<file path="src/rtl/dmem_port_sched_if.sv">
// Bundle between the scheduler and its neighbours: store-queue head, ROB head,
// load unit and the single data-memory port.
//
// Handshake semantics used throughout this bundle:
//   - ld_req is a valid that stays high, with stable ld_addr/ld_rmask/ld_tag,
//     until ld_gnt is seen in the same cycle; ld_gnt is the ready for it.
//   - sq_valid presents the store-queue head; it is consumed only by the
//     one-cycle sq_deq pulse, which coincides with store_done.
//   - dmem_rmask/dmem_wmask nonzero is the memory request valid; the request
//     holds until, and including, the single dmem_resp cycle that completes it.
//   - ld_resp is a one-cycle valid with no back-pressure.
interface dmem_port_sched_if #(
  parameter int ROB_IDX_W = 5,
  parameter int TAG_W     = 4
);
  logic                 sq_valid;
  logic [31:0]          sq_addr;
  logic [31:0]          sq_wdata;
  logic [3:0]           sq_wmask;
  logic [ROB_IDX_W-1:0] sq_rob_idx;
  logic                 sq_deq;
  logic                 rob_head_valid;
  logic [ROB_IDX_W-1:0] rob_head_idx;
  logic                 store_done;
  logic                 ld_req;
  logic [31:0]          ld_addr;
  logic [3:0]           ld_rmask;
  logic [TAG_W-1:0]     ld_tag;
  logic                 ld_gnt;
  logic                 ld_resp;
  logic [31:0]          ld_rdata;
  logic [TAG_W-1:0]     ld_resp_tag;
  logic                 flush;
  logic [31:0]          dmem_addr;
  logic [3:0]           dmem_rmask;
  logic [3:0]           dmem_wmask;
  logic [31:0]          dmem_wdata;
  logic [31:0]          dmem_rdata;
  logic                 dmem_resp;

  // Scheduler side
  modport slave (
    input  sq_valid, sq_addr, sq_wdata, sq_wmask, sq_rob_idx,
    input  rob_head_valid, rob_head_idx,
    input  ld_req, ld_addr, ld_rmask, ld_tag,
    input  flush, dmem_rdata, dmem_resp,
    output sq_deq, store_done, ld_gnt, ld_resp, ld_rdata, ld_resp_tag,
    output dmem_addr, dmem_rmask, dmem_wmask, dmem_wdata
  );

  // Environment side (store queue, ROB, load unit, memory)
  modport master (
    output sq_valid, sq_addr, sq_wdata, sq_wmask, sq_rob_idx,
    output rob_head_valid, rob_head_idx,
    output ld_req, ld_addr, ld_rmask, ld_tag,
    output flush, dmem_rdata, dmem_resp,
    input  sq_deq, store_done, ld_gnt, ld_resp, ld_rdata, ld_resp_tag,
    input  dmem_addr, dmem_rmask, dmem_wmask, dmem_wdata
  );
endinterface

</file>
<file path="src/rtl/dmem_port_sched.sv">
// Single-port data-memory scheduler. Drains committed stores from the
// store-queue head (fixed priority) and issues speculative loads, with one
// outstanding memory access at a time. Loads squashed by flush still occupy
// the port until their response arrives, which is then swallowed.
module dmem_port_sched #(
  parameter int ROB_IDX_W = 5,
  parameter int TAG_W     = 4
) (
  input  logic                clk,
  input  logic                rst,
  dmem_port_sched_if.slave    bus,
  output logic [1:0]          o_dbg_state
);

  typedef enum logic [1:0] {
    IDLE       = 2'd0,
    STORE_WAIT = 2'd1,
    LOAD_WAIT  = 2'd2
  } state_t;

  state_t               r_state;
  state_t               w_state_nxt;
  logic                 r_drop;
  logic [31:0]          r_addr;
  logic [31:0]          r_wdata;
  logic [3:0]           r_wmask;
  logic [3:0]           r_rmask;
  logic [TAG_W-1:0]     r_tag;

  logic [ROB_IDX_W-1:0] w_sq_idx;
  logic [ROB_IDX_W-1:0] w_head_idx;
  logic                 w_st_ok;
  logic                 w_take_store;
  logic                 w_take_load;
  logic                 w_store_fin;
  logic                 w_load_fin;
  logic                 w_set_drop;

  assign w_sq_idx    = bus.sq_rob_idx;
  assign w_head_idx  = bus.rob_head_idx;
  // A store may be written only once it is the oldest instruction in the ROB.
  assign w_st_ok     = bus.sq_valid && bus.rob_head_valid && (w_sq_idx == w_head_idx);

  assign o_dbg_state = r_state;

  // Memory request outputs come straight from registers.
  assign bus.dmem_addr  = r_addr;
  assign bus.dmem_wdata = r_wdata;
  assign bus.dmem_wmask = r_wmask;
  assign bus.dmem_rmask = r_rmask;

  // State register
  always_ff @(posedge clk or posedge rst) begin
    if (rst) begin
      r_state <= IDLE;
    end else begin
      r_state <= w_state_nxt;
    end
  end

  // Next-state decode, arbitration and the combinational response pulses
  always_comb begin
    w_state_nxt     = r_state;
    w_take_store    = 1'b0;
    w_take_load     = 1'b0;
    w_store_fin     = 1'b0;
    w_load_fin      = 1'b0;
    w_set_drop      = 1'b0;
    bus.ld_gnt      = 1'b0;
    bus.sq_deq      = 1'b0;
    bus.store_done  = 1'b0;
    bus.ld_resp     = 1'b0;
    bus.ld_rdata    = 32'd0;
    bus.ld_resp_tag = '0;
    case (r_state)
      IDLE: begin
        if (w_st_ok) begin
          w_take_store = 1'b1;
          w_state_nxt  = STORE_WAIT;
        end else if (bus.ld_req && !bus.flush) begin
          // Grant is suppressed while reset is held so every output reads 0.
          bus.ld_gnt   = !rst;
          w_take_load  = 1'b1;
          w_state_nxt  = LOAD_WAIT;
        end
      end
      STORE_WAIT: begin
        // flush is deliberately ignored: a committed store must complete.
        if (bus.dmem_resp) begin
          bus.sq_deq     = 1'b1;
          bus.store_done = 1'b1;
          w_store_fin    = 1'b1;
          w_state_nxt    = IDLE;
        end
      end
      LOAD_WAIT: begin
        if (bus.dmem_resp) begin
          bus.ld_resp     = !r_drop && !bus.flush;
          bus.ld_rdata    = bus.dmem_rdata;
          bus.ld_resp_tag = r_tag;
          w_load_fin      = 1'b1;
          w_state_nxt     = IDLE;
        end else if (bus.flush) begin
          w_set_drop = 1'b1;
        end
      end
      default: begin
        w_state_nxt = IDLE;
      end
    endcase
  end

  // Request latch, mask clearing on completion, and the squash flag
  always_ff @(posedge clk or posedge rst) begin
    if (rst) begin
      r_addr  <= 32'd0;
      r_wdata <= 32'd0;
      r_wmask <= 4'd0;
      r_rmask <= 4'd0;
      r_tag   <= '0;
      r_drop  <= 1'b0;
    end else begin
      if (w_take_store) begin
        r_addr  <= bus.sq_addr;
        r_wdata <= bus.sq_wdata;
        r_wmask <= bus.sq_wmask;
      end else if (w_take_load) begin
        r_addr  <= bus.ld_addr;
        r_rmask <= bus.ld_rmask;
        r_tag   <= bus.ld_tag;
      end
      if (w_store_fin) begin
        r_wmask <= 4'd0;
      end
      if (w_load_fin) begin
        r_rmask <= 4'd0;
        r_drop  <= 1'b0;
      end else if (w_set_drop) begin
        r_drop  <= 1'b1;
      end
    end
  end

endmodule

</file>
<file path="src/flat_wrapper.sv">
// flat-port wrapper written by rule: the top's interface ports become plain ports
module dmem_port_sched_flat 
#(
  parameter int ROB_IDX_W = 5,
  parameter int TAG_W     = 4
)
  (clk, rst, o_dbg_state, bus_sq_valid, bus_sq_addr, bus_sq_wdata, bus_sq_wmask, bus_sq_rob_idx, bus_rob_head_valid, bus_rob_head_idx, bus_ld_req, bus_ld_addr, bus_ld_rmask, bus_ld_tag, bus_flush, bus_dmem_rdata, bus_dmem_resp, bus_sq_deq, bus_store_done, bus_ld_gnt, bus_ld_resp, bus_ld_rdata, bus_ld_resp_tag, bus_dmem_addr, bus_dmem_rmask, bus_dmem_wmask, bus_dmem_wdata);
  dmem_port_sched_if #(.ROB_IDX_W(ROB_IDX_W), .TAG_W(TAG_W)) bus_i ();
  input  logic clk;
  input  logic rst;
  output logic [1:0] o_dbg_state;
  input wire logic [$bits(bus_i.sq_valid)-1:0] bus_sq_valid;
  input wire logic [$bits(bus_i.sq_addr)-1:0] bus_sq_addr;
  input wire logic [$bits(bus_i.sq_wdata)-1:0] bus_sq_wdata;
  input wire logic [$bits(bus_i.sq_wmask)-1:0] bus_sq_wmask;
  input wire logic [$bits(bus_i.sq_rob_idx)-1:0] bus_sq_rob_idx;
  input wire logic [$bits(bus_i.rob_head_valid)-1:0] bus_rob_head_valid;
  input wire logic [$bits(bus_i.rob_head_idx)-1:0] bus_rob_head_idx;
  input wire logic [$bits(bus_i.ld_req)-1:0] bus_ld_req;
  input wire logic [$bits(bus_i.ld_addr)-1:0] bus_ld_addr;
  input wire logic [$bits(bus_i.ld_rmask)-1:0] bus_ld_rmask;
  input wire logic [$bits(bus_i.ld_tag)-1:0] bus_ld_tag;
  input wire logic [$bits(bus_i.flush)-1:0] bus_flush;
  input wire logic [$bits(bus_i.dmem_rdata)-1:0] bus_dmem_rdata;
  input wire logic [$bits(bus_i.dmem_resp)-1:0] bus_dmem_resp;
  output wire logic [$bits(bus_i.sq_deq)-1:0] bus_sq_deq;
  output wire logic [$bits(bus_i.store_done)-1:0] bus_store_done;
  output wire logic [$bits(bus_i.ld_gnt)-1:0] bus_ld_gnt;
  output wire logic [$bits(bus_i.ld_resp)-1:0] bus_ld_resp;
  output wire logic [$bits(bus_i.ld_rdata)-1:0] bus_ld_rdata;
  output wire logic [$bits(bus_i.ld_resp_tag)-1:0] bus_ld_resp_tag;
  output wire logic [$bits(bus_i.dmem_addr)-1:0] bus_dmem_addr;
  output wire logic [$bits(bus_i.dmem_rmask)-1:0] bus_dmem_rmask;
  output wire logic [$bits(bus_i.dmem_wmask)-1:0] bus_dmem_wmask;
  output wire logic [$bits(bus_i.dmem_wdata)-1:0] bus_dmem_wdata;
  assign bus_i.sq_valid = bus_sq_valid;
  assign bus_i.sq_addr = bus_sq_addr;
  assign bus_i.sq_wdata = bus_sq_wdata;
  assign bus_i.sq_wmask = bus_sq_wmask;
  assign bus_i.sq_rob_idx = bus_sq_rob_idx;
  assign bus_i.rob_head_valid = bus_rob_head_valid;
  assign bus_i.rob_head_idx = bus_rob_head_idx;
  assign bus_i.ld_req = bus_ld_req;
  assign bus_i.ld_addr = bus_ld_addr;
  assign bus_i.ld_rmask = bus_ld_rmask;
  assign bus_i.ld_tag = bus_ld_tag;
  assign bus_i.flush = bus_flush;
  assign bus_i.dmem_rdata = bus_dmem_rdata;
  assign bus_i.dmem_resp = bus_dmem_resp;
  assign bus_sq_deq = bus_i.sq_deq;
  assign bus_store_done = bus_i.store_done;
  assign bus_ld_gnt = bus_i.ld_gnt;
  assign bus_ld_resp = bus_i.ld_resp;
  assign bus_ld_rdata = bus_i.ld_rdata;
  assign bus_ld_resp_tag = bus_i.ld_resp_tag;
  assign bus_dmem_addr = bus_i.dmem_addr;
  assign bus_dmem_rmask = bus_i.dmem_rmask;
  assign bus_dmem_wmask = bus_i.dmem_wmask;
  assign bus_dmem_wdata = bus_i.dmem_wdata;
  dmem_port_sched #(.ROB_IDX_W(ROB_IDX_W), .TAG_W(TAG_W)) u_core (.clk(clk), .rst(rst), .bus(bus_i), .o_dbg_state(o_dbg_state));
endmodule
</file>
<file path="config.mk">
export PLATFORM = asap7
export DESIGN_NAME = dmem_port_sched_flat
export DESIGN_NICKNAME = d
export VERILOG_FILES = /design/src/rtl/dmem_port_sched_if.sv /design/src/rtl/dmem_port_sched.sv /design/src/flat_wrapper.sv
export SDC_FILE = /design/constraint.sdc
export NUM_CORES = 1
export LEC_CHECK = 0
export ABC_AREA = 1
export BUFFER_PORTS_ARGS = -buffer_cell BUFx2_ASAP7_75t_R
export CAP_MARGIN = 20
export CORE_UTILIZATION = 53
export CORNER = TC
export CTS_CLUSTER_DIAMETER = 30
export DETAILED_ROUTE_END_ITERATION = 6
export GPL_ROUTABILITY_DRIVEN = 0
export HOLD_SLACK_MARGIN = 2.0
export PLACE_DENSITY = 0.95
export REMOVE_ABC_BUFFERS = 1
export SLEW_MARGIN = 10
export SYNTH_ARGS = -nofsm -noshare
export SYNTH_HDL_FRONTEND = slang
export SYNTH_SLANG_ARGS = --single-unit
</file>
<file path="constraint.sdc">
# times in ps, capacitances in fF
create_clock -name clk -period 1968 [get_ports clk]
set_clock_uncertainty 10 [all_clocks]
set_input_delay 590.4 -clock clk [delete_from_list [all_inputs] [get_ports clk]]
set_output_delay 590.4 -clock clk [all_outputs]
set_load 2 [all_outputs]
</file>
# Word level (Yosys, flattened, before mapping)
# Index checks and enable logic that the tools add are counted.
[op_classes]
reduce_logical = 16
n_bitwise = 1
muxes = 33
n_eq_ne = 6
[ops]
columns = ["cell", "n"]
rows = [
  ["$mux 32", 4],
  ["$mux 4", 7],
  ["$mux 1", 18],
  ["$reduce_bool 2->1", 4],
  ["$mux 2", 3],
  ["$reduce_and 2->1", 3],
  ["$eq 5x5->1", 1],
  ["$logic_and 1x1->1", 4],
  ["$pmux 2 s2", 1],
  ["$logic_not 1->1", 3],
  ["$ne 3x1->1 const B", 1],
  ["$eq 2x1->1 const B", 1],
  ["$eq 2x2->1 const B", 1],
  ["$logic_not 2->1", 1],
  ["$ne 2x1->1 const B", 1],
  ["$ne 2x2->1 const B", 1],
  ["$reduce_or 2->1", 1],
  ["$not 1->1", 1],
]
[word_totals]
regBits = 79
in_bits = 157

# Longest topological paths before layout
# Gate-level depths: netlist (run 1).
[depth]
word_depth = 8
mapped_depth = 10
mapped_depth_nobuf = 8

# Least setup slack after synthesis (run 1)
# Ideal clock, no wire load.
[synth_path]
kind = "input-to-output"
from = "input port rst"
to = "output port bus_ld_gnt"
cell_stages = 2
path_slack_ps = 465.4
t_required_ps = 1367.6
n_path_buf = 0
arrival_ps = 902.2
path_cell_list = "INVx1 AND3x1"
[synth_between]
elab_chain_cells = 4
[synth_lines]
columns = ["element", "line", "source"]
rows = [
  ["from (decl)", "flat_wrapper.sv:10", "input logic rst;"],
  ["$logic_not 1->1 (no line)", "-", ""],
  ["$mux 1", "dmem_port_sched.sv:80", "end else if (bus.ld_req && !bus.flush) begin"],
  ["$mux 1", "dmem_port_sched.sv:77", "if (w_st_ok) begin"],
  ["$mux 1", "dmem_port_sched.sv:75", "case (r_state)"],
  ["to (decl)", "flat_wrapper.sv:28", "output wire logic [$bits(bus_i.ld_gnt)-1:0] bus_ld_gnt;"],
]
# No other way between the ends.

# Worst setup path after layout (run 1)
[layout_path]
from = "input port bus_rob_head_idx[4]"
to = "output port bus_ld_gnt"
[layout_between]
elab_chain_cells = 4
[layout_lines]
columns = ["element", "line", "source"]
rows = [
  ["from (decl)", "flat_wrapper.sv:18", "input wire logic [$bits(bus_i.rob_head_idx)-1:0] bus_rob_head_idx;"],
  ["$eq 5x5->1", "dmem_port_sched.sv:42", "assign w_st_ok = bus.sq_valid && bus.rob_head_valid && (w_sq_idx == w_head_idx);"],
  ["$logic_and 1x1->1", "dmem_port_sched.sv:42", ""],
  ["$mux 1", "dmem_port_sched.sv:77", ""],
  ["$mux 1", "dmem_port_sched.sv:75", ""],
]
# No other way between the ends.

==> impl_results.md, run 1 <==
* Outcome: finished clean
* Worst-case clock buffer depth at 2
* Worst r2r src: u_core.o_dbg_state[1]
* Largest net degree at the start of global routing at 75
* WP data arrival at about 950 ps
* WP data required at approximately 1400 ps
* Avg Inst Size Synth at 0.127 µm²
* Static leakage at 72.2 nW
* Vias in the first global route at about 5900
* H-tree depth at 3
* Crit Path Class: in -> out
* Worst-Skew Late Latency at approximately 64 ps
* RSZ-0062 raised after global routing: false
* Via density at roughly 6.0
* CTS sink cnt at 79
* Core ar. at 137 µm²
* Worst Hold Launch: u_core.bus.dmem_wmask[3]
* DR DRC count at 0
* Layout Nets at about 1100
* Pwr dens at 1500 nW/µm²
* Global-route usage over all layers at 0.110
* First-pass GRT wire length at around 2800 µm
* Hold Slack at 45.2 ps
* # setup viols final at 0
* Largest cells by area after synthesis: DFFASRHQNx1, NAND2x1, INVx1, NOR3x1, OAI21x1
* Comb pwr share at 0.399
* Cell with the most instances after synthesis: INVx1
* Tmin final at around 1500 ps
* Commonest cells in the netlist: INVx1, NAND2x1, DFFASRHQNx1
* Half-perimeter wire length after placement at 1390 µm
* # Post-CTS Setup Buffers at 0
* Layout cell share with drive strength beyond 1 at 0.404
* Initial DRC Count at about 200
* GRT overflow at 0
* Synthesized instance count at between 500 and 600
* Worst reg-to-reg path cell count at 9
* CP max-delay cell: NOR2x1
* Sw Share at 0.385
* Post-synth ARST share at 1.00
* Mapped Area at approximately 75 µm²
* Post-CTS resize count at 0
* Die Width at approximately 14 µm
* Max incr delay on CP at about 110 ps
* Hold Path Sink: u_core.bus.dmem_wmask[3]
* Standard-cell rows at 43
* Peak Freq at approximately 650 MHz
* Fin. Hold Viols at 0
* Pre-CTS setup slack at around 430 ps
* Post-synthesis to final-layout area growth at 34.0%
* Top FF cell, synth: DFFASRHQNx1
* CTS buffer count at 9
* Final TNS setup at 0 ps
* Max cap viols at 0
* Net Sw Power at 57.9 µW
* Clock Pin Slew Worst Setup and Hold Paths at ~28 ps
* Final Worst Setup Slack at approximately 420 ps
* CP max FO at 35
* Clk pwr share at 0.199
* Final wirelength at 1750 µm
* Worst IR drop on VDD at ~0.72 mV
* Worst-margin pin slew at roughly 270 ps
* FF-to-FF setup slack at 1414 ps
* Vias at a little over 6000
* Root Driver: BUFx4
* Final Max Tran Viols at 0
* Hold WC Path Type: reg -> reg
* Yosys warning count at 1
* Wire per inst at around 1.7 µm
* #FFs+latches synth at about 80
* CTS tree: built
* Internal power at 92.4 µW
* Rel. slew slack at 0.171
* Hold_buf cts at 0
* R2R Path End: u_core.bus.dmem_addr[0]
* Tcrit/Tclk final at 0.786
* Die Y at between 10 and 15 µm
* CP cell instances: BUFx2, XOR2x2, NOR2x1, NAND2x1, NOR2x2, NOR2x1, AND3x1, BUFx2
* DIE AREA at slightly below 200 µm²
* Share of the synthesized area in the top cell type at 0.402
* IO Port Bufs at 270
* CP Capture Type: primary output
* Initial core utilization at 0.543
* Crit path launch type: input port
* Post-synth cell types at 27
* Pre-Repair DR Iteration Count at 3
* Seq pwr share at 0.402
* Antenna cells at 0
* # IOs at 271
* Hold path depth at 1
* Dominant cell type by area after synthesis: DFFASRHQNx1
* Seq/Total Area, Yosys at 0.402
* Final ANT Viol Nets at 0
* Fillers at 682
* Final core occ at 0.728
* Worst setup startpoint: bus_rob_head_idx[4]
-- power groups by stage --
stage	Combinational (mW)	Sequential, mW	Clock, mW
after floorplan	0.0390	0.0613	0
after global placement	0.0591	0.0616	0
after detailed placement	0.0599	0.0618	0
after CTS	0.0601	0.0605	0.0303
after global routing	0.0628	0.0610	0.0321
final	0.0599	0.0605	0.0299
-- registers in the layout, indices dropped and copies added (netlist names) --
register,count
u_core.r_drop,1
u_core.bus.dmem_addr,32
u_core.r_tag,4
u_core.o_dbg_state,2
u_core.bus.dmem_wmask,4
u_core.bus.dmem_rmask,4
u_core.bus.dmem_wdata,32
-- final cells by class --
type	count	area [µm²]	area share
multi-input cells	323	34.7	0.347
flip-flops and latches	79	29.9	0.300
repair buffers	276	20.2	0.202
inverters	151	6.65	0.0665
tie cells	79	3.46	0.0346
well taps	86	2.51	0.0251
clock inverters	7	1.53	0.0153
clock buffers	9	0.919	0.00919
-- worst max-delay path by stage --
stage | to | slack, ps | depth (start not counted)
5_1_grt | bus_ld_gnt | 411 | 8
4_1_cts | bus_ld_gnt | 425 | 8
6_report | bus_ld_gnt | 421 | 8
3_3_place_gp | bus_ld_gnt | 430 | 8
3_5_place_dp | bus_ld_gnt | 426 | 8
2_1_floorplan | bus_ld_gnt | 465 | 2
-- layer usage --
metal / wire length, µm / track usage / vias up
M5: 136 / 0.0559 / 0
M6: 0 / 0 / 0
M3: 777 / 0.204 / 559
M4: 254 / 0.0423 / 160
M7: 0 / 0 / -
M1: - / - / 2334
M2: 582 / 0.247 / 2989
-- cells by family after synthesis --
group,after synthesis,synth area share
flops,79,0.402
simple gates,201,0.278
compound gates,115,0.173
buf+inv,185,0.132
xor+xnor,7,0.0151
other cells,1,0.000587
-- layout by cell type, fill, tap and decap left out, types with 2 or more instances in the layout --
| master | n |
|---|---|
| INVx1 | 148 |
| BUFx2 | 270 |
| BUFx4 | 9 |
| XNOR2x2 | 2 |
| NOR2x1 | 9 |
| XOR2x2 | 5 |
| OR3x1 | 5 |
| NAND2x1 | 103 |
| INVx2 | 3 |
| INVx4 | 2 |
| OA21x2 | 32 |
| AO21x1 | 6 |
| TIEHIx1 | 79 |
| BUFx3 | 6 |
| AND3x1 | 5 |
| NAND3x1 | 9 |
| DFFASRHQNx1 | 79 |
| CKINVDCx5p33 | 3 |
| AOI21x1 | 33 |
| OAI21x1 | 42 |
| AND2x2 | 35 |
| NOR3x1 | 32 |
-- per-stage QoR --
step | total power [mW] | std cells | area (µm²)
after global routing | 0.156 | 1010 | 99.9
after CTS | 0.151 | 1010 | 99.9
after global placement | 0.121 | 994 | 97.5
after floorplan | 0.100 | 632 | 74.7
after detailed placement | 0.122 | 994 | 97.5
final | 0.150 | 1010 | 99.9
-- critical path, delay by kind of cell --
kind | cells | cell delay [ps]
buffers and inverters | 2 | 39
XOR/XNOR | 1 | 36
AND/OR/NAND/NOR | 5 | 271
(Power assumes the default switching activity.)
==> run 2, diff against run 1 <==
CORE_UTILIZATION = 49   (was 53)
PLACE_DENSITY = 0.92   (was 0.95)
clock period = 1450 ps   (was 1968 ps; I/O delays follow)
==> run 2 against run 1 <==
Total power grew 36%. Cell count rose by 0.30%. Critical endpoint unchanged. Clock-buffer cell count stayed put. Highest routed layer unchanged.
==> impl_results.md, run 2 (same netlist as run 1, synthesis figures left out) <==
* Sw Share at 0.385 (about the same)
* Initial DRC Count at 135 (-33%)
* Most common cell after layout, fill and taps aside: BUFx2
* Worst-case clock buffer depth at 2 (unchanged)
* CP max-delay cell: NOR2x1
* RSZ-0062 raised after global routing: false
* Tmin final at approximately 1200 ps
* Buffers and inverters on the worst path at 2 (unchanged)
* Layout Nets at 1075 (-0.093%)
* Crit Path Class: in -> out
* Max cap viols at 0 (unchanged)
* Die Y at 14.3 µm (+3.4%)
* Final ANT Viol Nets at 0 (unchanged)
* Tcrit/Tclk final at 0.849
* # IOs at 271 (unchanged)
* WP data required at 1005 ps (-363 ps)
* Non-filler cells, final at 1013 (+0.30%)
* Vias at 5963 (-1.3%)
* Post-synthesis to final-layout area growth at 33.9% (about the same)
* Internal power at 125 µW (+36%)
* Final wirelength at 1720 µm (-1.9%)
* CP max FO at 35 (unchanged)
* Hold_buf cts at 0 (unchanged)
* Worst-margin pin slew at 233 ps (-32.2 ps)
* WP data arrival at 786 ps (-161 ps)
* DIE AREA at 206 µm² (+7.0%)
* M2 wire length at 586 µm (+0.69%)
* Half-perimeter wire length after placement at 1360 µm (-1.8%)
* Fin. Hold Viols at 0 (unchanged)
* Clk pwr share at 0.202 (+0.003)
* Outcome: finished clean
* Layout cell share with drive strength beyond 1 at 0.403 (-0.000646)
* CTS sink cnt at 79 (unchanged)
* Placed standard-cell area at 97.5 µm² (about the same)
* Net Sw Power at 78.5 µW (+36%)
* # setup viols final at 0 (unchanged)
* Power Total at 204 µW (+36%)
* Top Metal Used: M5
* Standard-cell rows at 45 (+4.7%)
* Final TNS setup at 0 ps (unchanged)
* Worst IR drop on VDD at 0.702 mV (-3.1%)
* Comb pwr share at 0.396 (-0.003)
* CTS tree: built
* Initial core utilization at 0.501 (-0.0424)
* Root Driver: BUFx4
* M3 routed WL at 734 µm (-5.5%)
* Final Max Tran Viols at 0 (unchanged)
* M4 wire len at 241 µm (-5.1%)
* Fillers at 760 (+11%)
* Post-CTS resize count at 0 (unchanged)
* # Post-CTS Setup Buffers at 0 (unchanged)
* Register area at 29.9 µm² (unchanged)
* Worst-Skew Late Latency at 64 ps (about the same)
* Die Width at 14.3 µm (+3.4%)
* IO Port Bufs at 270 (unchanged)
* Hold WC Path Type: reg -> reg
* Static leakage at 72.2 nW (about the same)
* Area of the multi-input gates at 34.7 µm² (unchanged)
* Largest net degree at the start of global routing at 65 (-13%)
* Delay-heaviest family, CP: simple AND/OR/NAND/NOR gates
* Antenna cells at 0 (unchanged)
* Wire per inst at 1.69 µm (-2.2%)
* Global-route usage over all layers at 0.102 (-0.00806)
* Placed Instances at 997 (+0.30%)
* Pre-Repair DR Iteration Count at 3 (unchanged)
* Clock Pin Slew Worst Setup and Hold Paths at 28 ps (about the same)
* Via density at 5.89 (-1.6%)
* CTS buffer count at 9 (unchanged)
* CP cell instances: BUFx2, XOR2x2, NOR2x1, NAND2x1, NOR2x2, NOR2x1, AND3x1, BUFx2
* Pwr dens at 2040 nW/µm² (+36%)
* DR DRC count at 0 (unchanged)
* Leading cell types in the layout, fill and taps excluded: BUFx2, INVx1, NAND2x1, DFFASRHQNx1, TIEHIx1
* First-pass GRT wire length at 2720 µm (-1.5%)
* Crit path launch type: input port
* Rel. slew slack at 0.272 (+0.101)
* CP Capture Type: primary output
* Vias in the first global route at 5549 (-6.2%)
* Design Area, Final at 99.8 µm² (about the same)
* H-tree depth at 3 (unchanged)
* Peak Freq at roughly 810 MHz
* Core ar. at 149 µm² (+8.5%)
* Max incr delay on CP at 111 ps (about the same)
* Seq pwr share at 0.402 (about the same)
* GRT overflow at 0 (unchanged)
## run 2: layer usage
layer / vias to the layer above / track usage
M7: - / 0
M6: 0 / 0
M5: 0 / 0.0603
M4: 166 / 0.0442
M3: 493 / 0.177
M2: 2972 / 0.229
M1: 2332 / -
## run 2: final timing paths
check | startpoint | cells past startpoint | end | slack [ps]
setup / recovery | bus_rob_head_idx[4] | 8 | bus_ld_gnt | 219
hold / removal | u_core.bus.dmem_wmask[2] | 1 | u_core.bus.dmem_wmask[2] | 45
setup reg to reg | u_core.o_dbg_state[1] | 7 | u_core.bus.dmem_addr[15] | 946
hold reg to reg | u_core.bus.dmem_wmask[2] | 1 | u_core.bus.dmem_wmask[2] | 45
max in group asynchronous | rst | 3 | u_core.bus.dmem_addr[14] | 917
min in group asynchronous | rst | 2 | u_core.r_tag[3] | 376
## run 2: final cells by class
| class | instances | share of cell area |
|---|---|---|
| tap | 90 | 0.0263 |
| multi-input combinational | 323 | 0.348 |
| clock buffer | 9 | 0.00920 |
| tie | 79 | 0.0346 |
| timing repair buffer | 275 | 0.202 |
| inverter | 151 | 0.0666 |
| clock inverter | 7 | 0.0142 |
| sequential | 79 | 0.300 |
## run 2: power by group through the flow
stage	Clock (mW)	Combinational (mW)	Sequential, mW
global route	0.0445	0.0850	0.0827
floorplan	0	0.0530	0.0832
global placement	0	0.0801	0.0836
detailed placement	0	0.0808	0.0839
finish	0.0411	0.0807	0.0821
CTS	0.0420	0.0812	0.0821
## run 2: per-stage QoR
| stage | setup slack (ps) | hold slack [ps] | utilization |
|---|---|---|---|
| after floorplan | 258 | 44.8 | - |
| after global placement | 224 | 46.4 | 0.655 |
| after detailed placement | 219 | 46.8 | 0.655 |
| after CTS | 219 | 45.3 | 0.670 |
| after global routing | 203 | 46.7 | 0.670 |
| final | 219 | 45.1 | 0.670 |
